--- config.mk ---
export PLATFORM = ihp-sg13g2
export DESIGN_NAME = uart_transmitter
export DESIGN_NICKNAME = d
export VERILOG_FILES = /design/src/rtl/uart_transmitter.sv
export SDC_FILE = /design/constraint.sdc
export NUM_CORES = 1
export LEC_CHECK = 0
export BUFFER_PORTS_ARGS = -buffer_cell sg13g2_buf_2
export CAP_MARGIN = 20
export CORE_AREA = 20 20 83 86
export DETAILED_ROUTE_END_ITERATION = 8
export DIE_AREA = 0 0 103 106
export GPL_ROUTABILITY_DRIVEN = 1
export PLACE_DENSITY = 0.83
export REMOVE_ABC_BUFFERS = 1
export SLEW_MARGIN = 15
export SYNTH_ARGS = -nofsm -noshare
export SYNTH_HDL_FRONTEND = slang
export SYNTH_SLANG_ARGS = --single-unit
--- constraint.sdc ---
create_clock -name i_clock -period 3.5 [get_ports i_clock]
set_clock_uncertainty 0.2 [all_clocks]
set_input_delay 0.175 -clock i_clock [delete_from_list [all_inputs] [get_ports i_clock]]
set_output_delay 0.175 -clock i_clock [all_outputs]
set_load 0.01 [all_outputs]
--- src/rtl/uart_transmitter.sv ---
`default_nettype none
// ============================================================================
//  Module      : uart_transmitter
//  Description : 8N1-style UART serializer. Sends a start bit, DATA_BITS data
//                bits (LSB first) and one stop bit, pacing every bit with
//                TICKS_PER_BIT pulses of the shared oversampled baud tick.
//                Single-cycle start strobe in, registered busy/done status out.
//  Revision    : 1.0 - initial release
// ============================================================================
module uart_transmitter #(
  parameter int DATA_BITS     = 8,
  parameter int TICKS_PER_BIT = 16
) (
  input  logic                 i_clock,
  input  logic                 i_reset,
  input  logic                 i_tick,
  input  logic                 i_tx_start,
  input  logic [DATA_BITS-1:0] i_data_byte,
  output logic                 o_tx,
  output logic                 o_busy,
  output logic                 o_tx_done
);

  // Counter widths; a floor of one bit keeps degenerate parameter values legal.
  localparam int c_CNT_W = (TICKS_PER_BIT > 1) ? $clog2(TICKS_PER_BIT) : 1;
  localparam int c_IDX_W = (DATA_BITS > 1) ? $clog2(DATA_BITS) : 1;

  localparam logic [c_CNT_W-1:0] c_TICK_LAST = c_CNT_W'(TICKS_PER_BIT - 1);
  localparam logic [c_IDX_W-1:0] c_IDX_LAST  = c_IDX_W'(DATA_BITS - 1);
  localparam logic [c_CNT_W-1:0] c_CNT_ONE   = c_CNT_W'(1);
  localparam logic [c_IDX_W-1:0] c_IDX_ONE   = c_IDX_W'(1);

  // One-hot frame states.
  localparam logic [3:0] c_IDLE  = 4'b0001;
  localparam logic [3:0] c_START = 4'b0010;
  localparam logic [3:0] c_DATA  = 4'b0100;
  localparam logic [3:0] c_STOP  = 4'b1000;

  logic [3:0]           r_state;
  logic [c_CNT_W-1:0]   r_tick_cnt;
  logic [c_IDX_W-1:0]   r_bit_idx;
  logic [DATA_BITS-1:0] r_shift;
  logic                 r_tx;
  logic                 r_busy;
  logic                 r_tx_done;

  logic                 w_period_end;
  logic                 w_last_bit;
  logic [DATA_BITS-1:0] w_shift_next;

  // A bit period ends on the tick that sees the counter at its last value.
  assign w_period_end = i_tick && (r_tick_cnt == c_TICK_LAST);
  assign w_last_bit   = (r_bit_idx == c_IDX_LAST);
  // Next data bit to drive is bit 0 of the already-shifted register.
  assign w_shift_next = r_shift >> 1;

  // Frame sequencing plus registered line level and status flags.
  always_ff @(posedge i_clock) begin
    if (i_reset) begin
      r_state   <= c_IDLE;
      r_tx      <= 1'b1;
      r_busy    <= 1'b0;
      r_tx_done <= 1'b0;
    end else begin
      r_tx_done <= 1'b0;
      case (r_state)
        c_IDLE: begin
          r_tx   <= 1'b1;
          r_busy <= 1'b0;
          if (i_tx_start) begin
            r_state <= c_START;
            r_tx    <= 1'b0;
            r_busy  <= 1'b1;
          end
        end
        c_START: begin
          if (w_period_end) begin
            r_state <= c_DATA;
            r_tx    <= r_shift[0];
          end
        end
        c_DATA: begin
          if (w_period_end) begin
            if (w_last_bit) begin
              r_state <= c_STOP;
              r_tx    <= 1'b1;
            end else begin
              r_tx <= w_shift_next[0];
            end
          end
        end
        c_STOP: begin
          if (w_period_end) begin
            r_state   <= c_IDLE;
            r_tx      <= 1'b1;
            r_busy    <= 1'b0;
            r_tx_done <= 1'b1;
          end
        end
        default: begin
          // Unreachable encodings recover to a quiet idle line.
          r_state <= c_IDLE;
          r_tx    <= 1'b1;
          r_busy  <= 1'b0;
        end
      endcase
    end
  end

  // Tick counter: held at zero while idle, so a tick coinciding with the
  // accept cycle is never credited to the start bit.
  always_ff @(posedge i_clock) begin
    if (i_reset) begin
      r_tick_cnt <= '0;
    end else if (r_state == c_IDLE) begin
      r_tick_cnt <= '0;
    end else if (i_tick) begin
      if (r_tick_cnt == c_TICK_LAST) begin
        r_tick_cnt <= '0;
      end else begin
        r_tick_cnt <= r_tick_cnt + c_CNT_ONE;
      end
    end
  end

  // Payload capture on accept, then shift-out and bit indexing during DATA.
  always_ff @(posedge i_clock) begin
    if (i_reset) begin
      r_shift   <= '0;
      r_bit_idx <= '0;
    end else begin
      if ((r_state == c_IDLE) && i_tx_start) begin
        r_shift   <= i_data_byte;
        r_bit_idx <= '0;
      end else if ((r_state == c_DATA) && w_period_end) begin
        r_shift <= w_shift_next;
        if (w_last_bit) begin
          r_bit_idx <= '0;
        end else begin
          r_bit_idx <= r_bit_idx + c_IDX_ONE;
        end
      end
    end
  end

  assign o_tx      = r_tx;
  assign o_busy    = r_busy;
  assign o_tx_done = r_tx_done;

endmodule
`default_nettype wire
# Word level (Yosys, flattened, before mapping)
# Index checks and enable logic that the tools add are counted.
# word_totals
regBits	22
inputBits	12
out_inout_bits	3
wordCells	53
# op_classes
addsub	2
eq_ne	11
muxes	20
bitwise_logic	2
reduce_logical	11
# ops
op	n
4-bit two-way mux	6
8-bit two-way mux	2
4-bit one-hot mux with 4 select lines	1
2-bit inequality test, second input constant	5
4-bit equality test, second input constant	2
1-bit two-way mux	8
2-bit OR reduction	4
5-bit AND reduction	1
4-bit by 1-bit adder with 4-bit output, second input constant	1
4-bit by 1-bit equality test with 1-bit output, second input constant	1
4-bit by 2-bit equality test with 1-bit output, second input constant	1
4-bit by 3-bit equality test with 1-bit output, second input constant	1
1-bit one-hot mux with 4 select lines	1
3-bit by 1-bit adder with 3-bit output, second input constant	1
3-bit equality test, second input constant	1
1-bit logical AND	3
3-bit two-way mux	1
1-bit one-hot mux with 3 select lines	1
3-bit AND reduction	1
1-bit NOT	2
2-bit AND reduction	1
2-bit nonzero test	1

# Logic depth before layout (Yosys ltp)
# Gate-level depths: netlist of run 1.
# depth
ltp_word	5
depth_mapped	8
mapped_depth_nobuf	5

# Least setup slack after synthesis of run 1
# Ideal clock, no wire load.
# synth_path
kind	register to register
start	reg r_state[2]
end	reg r_busy, in the netlist o_busy
setup_time_ns	0.117
arrival_ns	1.010
required_ns	3.183
setup_slack_ns	2.172
stages_incl_launch_ff	6
n_path_buf	0
synth_period_minus_slack_ns	1.328
cell_sequence	dfrbpq_1 xor2_1 mux2_1 a221oi_1 nand2_1 and3_1
# synth_via
elab_chain_cells	4
word_cells_on_any_way	9
classes_between	eq/ne: 5; mux: 1; bitwise: 1; reduce/logical: 2
# synth_lines
item	line	text
start: declaration	39	logic [3:0] r_state;
start signal: assignment	60	r_state <= c_IDLE;
start signal: assignment	71	r_state <= c_START;
start signal: assignment	78	r_state <= c_DATA;
parallel branches: the longest is 4 deep, another holds 4-bit by 3-bit equality test with 1-bit output	n/a	
end signal: assignment	62	r_busy <= 1'b0;
end signal: assignment	69	r_busy <= 1'b0;
end signal: assignment	73	r_busy <= 1'b1;
end: declaration	44	logic r_busy;
# Parallel ways; which one is timed is not known.
# A chain may end at the register's enable or synchronous reset.

# Worst setup path in the final report of run 1
# layout_path
start	in i_tick
end	reg r_busy, in the netlist o_busy
# layout_via
elab_chain_cells	3
# layout_lines
item	line	text
start: declaration	16	input logic i_tick,
1-bit logical AND	52	assign w_period_end = i_tick && (r_tick_cnt == c_TICK_LAST);
2-bit inequality test (no source line)	n/a	
2-bit AND reduction (no source line)	n/a	
# Every way passes these cells.

==> results of run 1 <==
-- metal layers --
| metal | share of wire | vias up |
|---|---|---|
| Metal5 | 0 | - |
| Metal4 | 0.041 | 0 |
| Metal3 | 0.41 | 31 |
| Metal2 | 0.55 | 445 |
| Metal1 | - | 538 |
-- state kept, by name, summed over array words and instances (netlist names) --
signal,count
r_state,4
r_bit_idx,3
o_tx_done,1
r_tick_cnt,4
o_busy,1
r_shift,8
o_tx,1
-- report_power, final --
| group | switching [W] | internal (W) | total [W] |
|---|---|---|---|
| sequential | 0.00000865 | 0.000364 | 0.000373 |
| combinational | 0.0000475 | 0.0000436 | 0.0000911 |
| clock | 0.0000520 | 0.0000302 | 0.0000823 |
| total | 0.000108 | 0.000438 | 0.000546 |
-- synth_stat cells, drive strengths merged --
cell type,instances
mux2,8
xor2,6
a21o,1
a22oi,2
nor2b,1
o21ai,3
dfrbpq,22
a21oi,4
and2,2
nand2b,9
nor2,30
xnor2,2
inv,2
nand2,8
or2,1
a221oi,2
and3,2
nand3b,1
nor3,7
nor4,5
and4,2
nand3,3
nand4,2
tiehi,1
buf,8
-- worst max-delay path, cell delays in order --
cell and delay, ns:
dlygate4sd3_1 0.34, buf_2 0.09, and4_1 0.17, a21oi_1 0.11
a221oi_1 0.34, nand2_1 0.14, and3_1 0.10
-- logic make-up (layout without fill, tap and decap cells) --
kind of cell | after synthesis | in the layout | share of synthesized area
buffers and inverters | 10 | 33 | 0.0619
and+or+nand+nor | 73 | 73 | 0.283
AOI/OAI and AO/OA | 12 | 12 | 0.0587
DFF | 22 | 22 | 0.478
xor gates and xnor gates | 8 | 8 | 0.0514
other | 1 | 22 | 0.00322
muxes | 8 | 8 | 0.0643
-- cell type report --
class / count / area share
clock buffers: 5 / 0.0175
clock inverters: 2 / 0.00421
inverters: 2 / 0.00912
multi-input cells: 101 / 0.399
flip-flops and latches: 22 / 0.417
tie cells: 22 / 0.0618
repair buffers: 24 / 0.0912
-- worst paths after layout --
path | slack, ns | cells after the start | endpoint
max | 1.91 | 7 | o_busy$_SDFFE_PP0P_
min | 0.06 | 4 | r_shift[3]$_SDFFE_PP0P_
max reg2reg | 1.92 | 5 | r_state[1]$_SDFFE_PP0P_
min reg2reg | 0.12 | 2 | r_shift[3]$_SDFFE_PP0P_
-- stage by stage --
step	utilization	hold slack, ns	cells	instance area [um2]
2_1_floorplan	-	0.0277	147	2290
3_3_place_gp	0.653	0.100	167	2460
3_5_place_dp	0.653	0.106	167	2460
4_1_cts	0.685	0.0423	178	2590
5_1_grt	0.685	0.0296	178	2590
6_report	0.685	0.0562	178	2590
-- repair_timing --
item / 4_1_cts / 5_1_grt
endpoints found under the hold margin: 6 / 0
resized for setup: 0 / 0
setup buffers: 0 / 0
hold buffers: 4 / 0
==> results list, run 1 <==
* Number of global-route vias before repair: between 900 and 1,000
- From synthesis to final layout, the design area changed by 14.5%.
* Signal arrival time at the worst endpoint: about 1.5 ns
- Leaving out fill and tap cells, the most frequent cell in the layout is nor2_1.
- In the routed design, unresolved DRC markers number 0.
- For this run, the top clock speed supported by timing is approximately 630 MHz.
* Tot GR Track Use: 0.0472
- The number of clock buffers added by TritonCTS is 5.
- Detailed placement finished with a half-perimeter wire length of about 2600 um.
- After detailed routing, the wire length on Metal2 is approximately 1900 um.
- After floorplanning, the core was sized to cover approximately 0.0038 mm2.
* Clock tree from TritonCTS: built
* Cell taking the most area after synthesis: dfrbpq_1
- Setup repair after global routing left no endpoint under its margin.
- Area contributors post-synth: dfrbpq_1 48%, nor2_1 9.6%, mux2_1 6.4%
- Clock period minus final worst setup slack: ~1.6 ns
- Sequential-to-total area share from yosys stat: 0.478
- The tool flagged a number of max-cap violations equal to 0.
* Area taken by multi-input logic gates: 0.00103 mm2
- Worst Max-Slew Pin Slew: approximately 0.39 ns
- DRT Pass-1 Iters: 4
- STA classifies the critical path startpoint as an input pin.
- Starting density of the core: 0.598
- Metal3 Track Usage GR: 0.0632
- Relative slew slack: 0.846
- In this run the most used layer during global routing was Metal2.
* Chip height: roughly 110 um
* Sequential cell area in the final layout: 0.00108 mm2
- Wire length of the first global-routing pass: 5640 um
* Length of routed Metal3 wiring: 1410 um
- Share of the cycle needed by the critical path after routing: 0.455
- Power spread over the standard cell area amounts to about 210 mW/mm2.
* Setup Total Neg Slack: 0 ns
- The synthesized netlist contains 31 unique library cells.
- Buffer depth of the longest clock path: 2
- A synthesized cell averages roughly 17 um2.
* Area share of the largest cell type after synthesis: 0.478
- Critical path endpoint category: register
- After detailed routing, the average wire length per cell comes to 19.4 um.
* Synth Register Bits: 22
* Antenna violations before repair: 0
- In the global route stage, Metal4 resource usage came out at 0.00138.
* Proportion of layout cells with a drive suffix above 1: 0.124
* Detail-routed via count per cell: 5.70
- Max-fanout violation count: 0
- The later pin in the worst-skew pair is clocked with a latency of 0.20 ns.
* Maximum level of the CTS H-tree: 2
- For this run the aggregate overflow at the end of global routing stands at 0.
- Global routing usage on Metal2: 0.136
* Combined area of all synthesized cells: 0.00226 mm2
* Via Count: 1,014
* Crit-path max FO: 6
* Tot Pwr: ~0.00055 W
- Setup CP Type: input pin to register
* Number of filler instances in the final layout: between 150 and 200
* Most frequent cells in the layout: 30 x nor2_1, 22 x dfrbpq_1, 22 x tiehi
- Metal4 Wirelength: approximately 140 um
* Total of buffers placed on input and output ports: 14
- Setup violations remaining at the end of the flow were counted as 0.
* Number of DRC markers after the initial detailed-route iteration: 55
- Entering global routing, the biggest net connects 9 pins.
- For the worst setup path, the data required time is approximately 3.4 ns.
- The clock net in this run drives a total of 22 sinks.
* Routed Wire Length: 3450 um
* Total number of yosys warnings: 1
* Cell count after synthesis: 134
* Width of the die: between 100 and 150 um
* I/O pin count: 15
- Result of the run: completed
- Clock-pin slew was measured on the worst setup and hold paths at approximately 0.060 ns.
- In this run the critical register-to-register path is launched from r_state[1]$_SDFFE_PP0P_.
- The floorplan step defined a die boundary enclosing between 0.01 and 0.015 mm2.
* Final count of pins violating max slew: 0
- The worst hold path begins at i_data_byte[3].
* Worst min-delay path class: input pin to register
* Clock root buffer: buf_2
- In this run the remaining antenna-violating nets after routing total 0.
- VDD sags by at most approximately 2800 uV.
- Across the placement rows, the number of tap cells is 0.
- Number of placement rows: 16
- Number of antenna repair diodes: 0
- Setup slack on the critical path of the routed design comes to roughly 1.9 ns.
- The congestion estimate from routability-driven global placement came to about 0.47.
* Fin. Hold Viols: 0
- Cell leakage power: roughly 85 nW
* Pre-CTS WS: 1.97 ns
- Critical path startpoint: i_tick
- At the end of the flow, the number of nets in the layout was between 150 and 200.
Note: power is estimated with default switching activity, not from simulation.
==> run 2: changes to the inputs <==
--- a/config.mk
+++ b/config.mk
@@ -5,13 +5,14 @@
 export SDC_FILE = /design/constraint.sdc
 export NUM_CORES = 1
 export LEC_CHECK = 0
+export ABC_AREA = 1
 export BUFFER_PORTS_ARGS = -buffer_cell sg13g2_buf_2
 export CAP_MARGIN = 20
-export CORE_AREA = 20 20 83 86
+export CORE_MARGIN = 20
+export CORE_UTILIZATION = 52
 export DETAILED_ROUTE_END_ITERATION = 8
-export DIE_AREA = 0 0 103 106
 export GPL_ROUTABILITY_DRIVEN = 1
-export PLACE_DENSITY = 0.83
+export PLACE_DENSITY = 0.78
 export REMOVE_ABC_BUFFERS = 1
 export SLEW_MARGIN = 15
 export SYNTH_ARGS = -nofsm -noshare
==> constraint.sdc (replaced) <==
create_clock -name i_clock -period 1.36 [get_ports i_clock]
set_clock_uncertainty 0.2 [all_clocks]
set_input_delay 0.068 -clock i_clock [delete_from_list [all_inputs] [get_ports i_clock]]
set_output_delay 0.068 -clock i_clock [all_outputs]
set_load 0.01 [all_outputs]
==> results list, run 2 <==
- Remaining routing DRC violations: 0 (unchanged)
- Wire length on Metal2: 2170 um (+14%)
- In the final layout, the registers with the most flip-flops are r_shift (8), r_state (4), r_tick_cnt (4).
* Final estimated routing congestion in global placement: 0.475 (+1.5%)
- Static timing analysis puts the maximum clock frequency at around 760 MHz.
- The share of the yosys chip area belonging to registers is 0.468 (-0.00979).
- Type of origin of the critical path: input pin
- The via count of the first global-routing pass came to 1,109 (+11%).
- Sequential cell area in the final layout: 0.00108 mm2 (unchanged)
- Signal arrival time at the worst endpoint: 1.19 ns (-0.29 ns)
- Among all cell types in the netlist, the one instantiated most often is nand2_1.
* Share of the cycle needed by the critical path after routing: 0.964
- The number of cells produced by synthesis is 159 (+19%).
- The final hold violation count was 0 (unchanged).
- The routed length on Metal3 was 1460 um (+3.7%).
- The maximum count of clock buffers along a single path is 2 (unchanged).
- Finished layout cell area: 0.00281 mm2 (+8.6%)
* DRT Pass-1 Iters: 4 (unchanged)
- The row count came to 16 (unchanged).
* Number of well-tap cells placed: 0 (unchanged)
- Number of buffers inserted during clock tree synthesis: 5 (unchanged)
* Clock-pin slew on the worst setup and hold paths: 0.07 ns (about the same)
* Clock tree from TritonCTS: built
- Max-fanout violation count: 0 (unchanged)
- The initial antenna violation count was 0 (unchanged).
- Crit-path max FO: 8 (+2)
- Area growth from synthesis to layout: 21.8%
* Cell leakage power: 89.6 nW (+5.7%)
- Post-DRT Antenna Nets: 0 (unchanged)
- Tot GR Track Use: 0.0512 (+0.00400)
- The number of cells on the worst hold path was 2 (-2).
- The number of buffers inserted by port buffering was 14 (unchanged).
- Combined area of all synthesized cells: 0.00230 mm2 (+2.1%)
* Clock period minus final worst setup slack: around 1.3 ns
- In the layout the commonest cells are 30 x nand2_1, 22 x dfrbpq_1, 22 x tiehi.
- Area contributors post-synth: dfrbpq_1 47%, nand2_1 9.4%, nor2_1 6.0%
- Worst reg-to-reg path cell count: 6 (+1)
- The transition at the pin with the smallest max-transition slack came to 0.202 ns (-0.185 ns).
- The worst setup path is captured at a register.
* Placed cell area: 0.00255 mm2 (+3.5%)
- The die area is 0.0114 mm2 (+4.0%).
* Data required time at the worst endpoint: 1.24 ns (-2.15 ns)
* Via Count: 1,086 (+7.1%)
- Count of cell types in the netlist: 24 (-23%)
- The detailed placer's ending HPWL came to 2890 um (+11%).
* PnR worst setup slack: 0.0484 ns (-1.86 ns)
- Setup Total Neg Slack: 0 ns (unchanged)
* Maximum number of pins on one net before global-route repair: 9 (unchanged)
- The global-route wire length before repair is 6310 um (+12%).
* Metal4 Wirelength: 125 um (-11%)
* Pwr per Cell Area: 825 mW/mm2 (+290%)
- Most common cell after layout, fill and taps aside: nand2_1
- Worst VDD drop: 7480 uV (+170%)
- The flip-flop count of the largest register, all copies and words added was 8 (unchanged).
- The detailed router's first-iteration violation count came to 71 (+29%).
- Count of endpoints failing setup in the final report: 0 (unchanged)
- The worst register-to-register path begins at r_tick_cnt[1]$_SDFFE_PP0P_.
- Maximum level of the CTS H-tree: 2 (unchanged)
- The setup path with the least slack is of type input pin to register.
* Proportion of layout cells with a drive suffix above 1: 0.204 (+0.0801)
* Hold Crit Start: r_shift[6]$_SDFFE_PP0P_
- Area share of the largest cell type after synthesis: 0.468 (-0.00979)
- The number of maximum-capacitance violations came to 0 (unchanged).
- Cell taking the most area after synthesis: dfrbpq_1
- Worst hold-check slack: 0.129 ns (+0.0728 ns)
- Largest reg by FF count: r_shift
* R2R setup slack: 0.13 ns (-1.79 ns)
- Per-cell routed wire length: 17.4 um (-10%)
* Clock root buffer: buf_2
- The die outline height is 107 um (+0.54%).
- The routed wire length came to 3760 um (+9.0%).
- Detail-routed via count per cell: 5.03 (-12%)
* Clock latency at the later pin of the worst-skew pair: 0.20 ns (about the same)
* Average footprint of a synthesized cell: 14.5 um2 (-14%)
- The post-place setup slack came to 0.120 ns (-1.85 ns).
* Synth Register Bits: 22 (unchanged)
- The I/O pin count is 15 (unchanged).
- Final count of pins violating max slew: 0 (unchanged)
* Setup repair after global routing missed its margin: false
* End point of the worst hold path: r_shift[6]$_SDFFE_PP0P_
* GRT Residual Overflow: 0 (unchanged)
- The core utilization of the finished layout was 0.701 (+0.0155).
- Total number of yosys warnings: 1 (unchanged)
- Starting density of the core: 0.575 (-0.0229)
- Most numerous cell types in the synthesized netlist: 30 x nand2_1, 22 x dfrbpq_1, 19 x nor2_1
* Number of filler instances in the final layout: 202 (+3.6%)
- The floorplan die width was 107 um (+3.5%).
- The worst register-to-register path ends at r_shift[0]$_SDFFE_PP0P_.
* Relative slew slack: 0.919 (+0.0736)
* Most used flip-flop cell after synthesis: dfrbpq_1
- The flow ran to the end, and the final reports show no timing, DRC or antenna violations.
* Area taken by multi-input logic gates: 0.00107 mm2 (+3.2%)
- The number of antenna diodes was 0 (unchanged).
- Number of nets in the layout: 228 (+20%)
- Number of clock sinks: 22 (unchanged)
- The core area was 0.00401 mm2 (+6.2%).
* Worst min-delay path class: register to register
==> run 2: cell count changes in the layout (fill, tap and decap cells not counted), sizes merged, moves of 3 or more <==
cell         before  now
nand2             8   36
inv               4   17
nor2b             1   10
mux2              8    0
nand3             3   11
dlygate4sd3       4   11
a21oi             4    9
nor4              5    0
xor2              6    1
nor2             30   26
nand2b            9    6
o21ai             3    6
==> run 2: through the flow <==
step	power (W)	instances
final	0.00232	216
after global routing	0.00247	216
after CTS	0.00230	213
after detailed placement	0.00207	195
after global placement	0.00205	195
after floorplan	0.00189	177
==> run 2: how the worst max path moves through the flow <==
stage | startpoint | to | slack [ns] | cells past startpoint
after CTS | i_tick | r_shift[2]$_SDFFE_PP0P_ | 0.08 | 8
after global routing | i_tick | r_shift[2]$_SDFFE_PP0P_ | 0.0006 | 8
after global placement | r_state[2]$_SDFFE_PP0P_ | r_shift[4]$_SDFFE_PP0P_ | 0.16 | 6
final | i_tick | r_shift[0]$_SDFFE_PP0P_ | 0.05 | 8
after detailed placement | r_state[0]$_SDFFE_PP1P_ | r_shift[6]$_SDFFE_PP0P_ | 0.12 | 8
after floorplan | r_state[0]$_SDFFE_PP1P_ | r_shift[6]$_SDFFE_PP0P_ | -0.07 | 8
==> run 2: kinds of logic (layout without fill, tap and decap cells) <==
family,count (synthesis),count (layout),share of synthesized area
compound gates,16,16,0.0646
buf+inv,18,54,0.0669
simple gates,100,100,0.385
flops,22,22,0.468
other cells,1,22,0.00315
xor+xnor,2,2,0.0126
==> run 2: area by class of cell <==
type                    instances  share of cell area
clock buffers                   5              0.0162
clock inverters                 2             0.00388
inverters                      15              0.0310
multi-input cells             118               0.379
flip-flops and latches         22               0.384
tie cells                      22              0.0569
repair buffers                 32               0.129
==> run 2: repair_timing <==
item | 4_1_cts | 5_1_grt
hold buffers | 11 | 0
hold endpoints to repair | 12 | 0
gates resized for setup | 0 | 0
setup buffers | 0 | 3
setup endpoints to repair | 0 | 1
==> run 2: power by group <==
part           switching [W]  internal (W)  total, W
Sequential         0.0000646       0.00113   0.00119
Combinational       0.000480      0.000427  0.000907
Clock               0.000138     0.0000780  0.000216
Total               0.000682       0.00163   0.00232
==> run 2: per-layer routing <==
| layer | track usage | vias to the layer above | part of all wire |
|---|---|---|---|
| Metal3 | 0.0751 | 20 | 0.39 |
| Metal5 | 0 | - | 0 |
| Metal4 | 0 | 0 | 0.033 |
| Metal2 | 0.138 | 454 | 0.58 |
| Metal1 | - | 612 | - |
==> run 2: worst max-delay path, stage by stage <==
cell,delay (ns)
dlygate4sd3_1,0.35
buf_2,0.09
nand3_1,0.17
nor3_2,0.11
nand2_2,0.16
nand2_2,0.10
nor2_1,0.06
nor3_2,0.08
==> run 3: changes to the inputs <==
--- a/config.mk
+++ b/config.mk
@@ -12,8 +12,9 @@
 export CORE_UTILIZATION = 52
 export DETAILED_ROUTE_END_ITERATION = 8
 export GPL_ROUTABILITY_DRIVEN = 1
-export PLACE_DENSITY = 0.78
+export PLACE_DENSITY = 0.76
 export REMOVE_ABC_BUFFERS = 1
+export SKIP_CTS_REPAIR_TIMING = 1
 export SLEW_MARGIN = 15
 export SYNTH_ARGS = -nofsm -noshare
 export SYNTH_HDL_FRONTEND = slang
==> results list, run 3 (same netlist as run 2, synthesis figures left out) <==
- Result of the run: finished, violations left
- The final reports fail on hold timing.
- The multi-input gate area in the final layout was 0.00107 mm2 (unchanged).
- The peak per-stage delay on the critical path was 0.23 ns (-0.12 ns).
* Final estimated routing congestion in global placement: 0.488 (+2.7%)
- The cell leakage power came to 87.9 nW (-2.0%).
- The min-delay analysis places its worst path in the category input pin to register.
- Total of buffers placed on input and output ports: 14 (unchanged)
* Antenna violations before repair: 0 (unchanged)
* Worst VDD drop: 8440 uV (+13%)
- By startpoint and endpoint, the worst setup path is classified as register to register.
- The die area came to 0.0114 mm2 (unchanged).
- Clock root buffer: buf_2
- Signal arrival time at the worst endpoint: 1.14 ns (-0.05 ns)
- The deepest level of the CTS H-tree was 2 (unchanged).
- GRT Residual Overflow: 0 (unchanged)
* Pwr per Cell Area: 831 mW/mm2 (+0.79%)
- The detailed router's first-iteration violation count was 60 (-15%).
* Worst hold path stage count: 4 (+2)
* Worst Path Buf+Inv: 3 (+1)
- The detailed placer's ending HPWL is 2840 um (-1.7%).
* Most frequent cells in the layout: 30 x nand2_1, 22 x dfrbpq_1, 22 x tiehi
- The overall track demand over capacity in global routing came to 0.0471 (-0.00414).
- Number of well-tap cells placed: 0 (unchanged)
- The number of antenna diodes is 0 (unchanged).
- Final count of pins violating max slew: 0 (unchanged)
- The effective utilization at floorplan was 0.575 (unchanged).
- Number of nets in the layout: 227 (-0.44%)
- Crit Reg-Reg Startpoint: r_state[0]$_SDFFE_PP1P_
- Counting flops per register, the top entry is r_shift.
* Clock period minus final worst setup slack: 1.24 ns (-0.0693 ns)
* Via Count: 1,086 (unchanged)
- The register-to-register setup slack is 0.12 ns (about the same).
- The detailed-route DRC error count is 0 (unchanged).
* Number of clock sinks: 22 (unchanged)
* Proportion of layout cells with a drive suffix above 1: 0.200 (-0.00370)
* Core region area: 0.00401 mm2 (unchanged)
- Critical path endpoint category: register
- Leaving out fill and tap cells, the most frequent cell in the layout is nand2_1.
- Fin. Hold Viols: 2 (+2)
* Relative slew slack: 0.914 (-0.00528)
- Wire length of the first global-routing pass: 5820 um (-7.8%)
* Area growth from synthesis to layout: 21.4%
- Routed Wire Length: 3680 um (-2.0%)
- DRT Pass-1 Iters: 4 (unchanged)
- The logic depth of the worst register-to-register path came to 9 (+3).
* Maximum clock rate: 805 MHz (+5.6%)
* Finished layout cell area: 0.00280 mm2 (-0.32%)
- The floorplan die width is 107 um (unchanged).
- Count of endpoints failing setup in the final report: 0 (unchanged)
- Maximum Capacitance Violations: 0 (unchanged)
- Placed cell area: 0.00255 mm2 (-0.14%)
- CP dominant cell by count: buf_1
* Crit Reg-Reg Endpoint: r_shift[1]$_SDFFE_PP0P_
- Number of filler instances in the final layout: 210 (+4.0%)
* Clock-pin slew on the worst setup and hold paths: 0.07 ns (about the same)
* Sequential cell area in the final layout: 0.00108 mm2 (unchanged)
- The critical path goes through inv_2, nor2_2, nand3_1, buf_1, buf_1, nand2b_1, o21ai_1, nor2b_1, nor2_1.
- Chip height: 107 um (unchanged)
- TritonCTS built the clock tree.
- The via count of the first global-routing pass came to 1,038 (-6.4%).
- The worst hold path begins at i_tick.
* Share of the cycle needed by the critical path after routing: 0.913 (-0.0510)
- The maximum count of clock buffers along a single path is 2 (unchanged).
* I/O pin count: 15 (unchanged)
- The average via count per standard cell was 5.05 (+0.47%).
- Post-DRT Antenna Nets: 0 (unchanged)
* Worst hold-check slack: -0.110 ns (-0.239 ns)
- The required time of the worst setup path was 1.26 ns (+0.02 ns).
* Number of buffers inserted during clock tree synthesis: 5 (unchanged)
- The transition at the pin with the smallest max-transition slack came to 0.216 ns (+0.0132 ns).
- The maximum fanout along the worst path is 5 (-3).
* Type of origin of the critical path: register
* Clock latency at the later pin of the worst-skew pair: 0.20 ns (about the same)
- The largest registers in the layout are r_shift (8), r_state (4), r_tick_cnt (4).
- The largest net degree at the start of global routing was 9 (unchanged).
- The kind of cell with the highest combined delay along the critical path is simple AND/OR/NAND/NOR gates.
- Slowest cell on the critical path: dfrbpq_1
- The post-detailed-route wirelength per cell came to 17.1 um (-1.6%).
- End point of the worst hold path: r_tick_cnt[0]$_SDFFE_PP0P_
* Max-fanout violation count: 0 (unchanged)
- Setup repair after global routing left no endpoint under its margin.
- Number of placement rows: 16 (unchanged)
* Max FFs per register: 8 (unchanged)
## run 3: cell count changes in the layout (fill, tap and decap cells not counted), sizes merged
| cell | before | now |
|---|---|---|
| buf | 26 | 25 |
## run 3: stage by stage
stage | TNS (ns) | util | setup slack [ns] | power [W] | std cells
after floorplan | -0.372 | - | -0.0658 | 0.00189 | 177
after global placement | 0 | 0.635 | 0.106 | 0.00204 | 195
after detailed placement | 0 | 0.635 | 0.108 | 0.00207 | 195
after CTS | 0 | 0.649 | 0.101 | 0.00227 | 202
after global routing | 0 | 0.698 | 0.0144 | 0.00248 | 215
final | 0 | 0.698 | 0.118 | 0.00233 | 215
## run 3: metal layers
layer   up-vias  track usage  wire length (um)
Metal2      471        0.131              2290
Metal3        7       0.0656              1380
Metal4        0            0                13
Metal5        -            0                 0
Metal1      608            -                 -
## run 3: area by class of cell
cell class / count / share of cell area
clock buffer: 5 / 0.0162
inverter: 15 / 0.0311
timing repair buffer: 31 / 0.126
clock inverter: 2 / 0.00389
sequential: 22 / 0.385
tie: 22 / 0.0571
multi-input combinational: 118 / 0.381
## run 3: worst register-to-register path: stages, from the launching register on
cell	delay (ns)
dfrbpq_1	0.23
inv_2	0.04
nor2_2	0.06
nand3_1	0.17
buf_1	0.11
buf_1	0.09
nand2b_1	0.05
o21ai_1	0.04
nor2b_1	0.08
nor2_1	0.06
## run 3: report_power, final
group	switching (W)	internal, W
clock	0.000138	0.0000779
combinational	0.000480	0.000431
sequential	0.0000709	0.00113
## run 3: worst max-delay path by stage
stage                     slack (ns)  cells after the start                     from                       to
after floorplan                -0.07                      8  r_state[0]$_SDFFE_PP1P_  r_shift[6]$_SDFFE_PP0P_
after global placement          0.11                      6  r_state[2]$_SDFFE_PP0P_  r_shift[4]$_SDFFE_PP0P_
after detailed placement        0.11                      6  r_state[2]$_SDFFE_PP0P_  r_shift[5]$_SDFFE_PP0P_
after CTS                       0.10                      7  r_state[0]$_SDFFE_PP1P_  r_shift[5]$_SDFFE_PP0P_
after global routing            0.01                      9  r_state[0]$_SDFFE_PP1P_  r_shift[1]$_SDFFE_PP0P_
final                           0.12                      9  r_state[0]$_SDFFE_PP1P_  r_shift[1]$_SDFFE_PP0P_
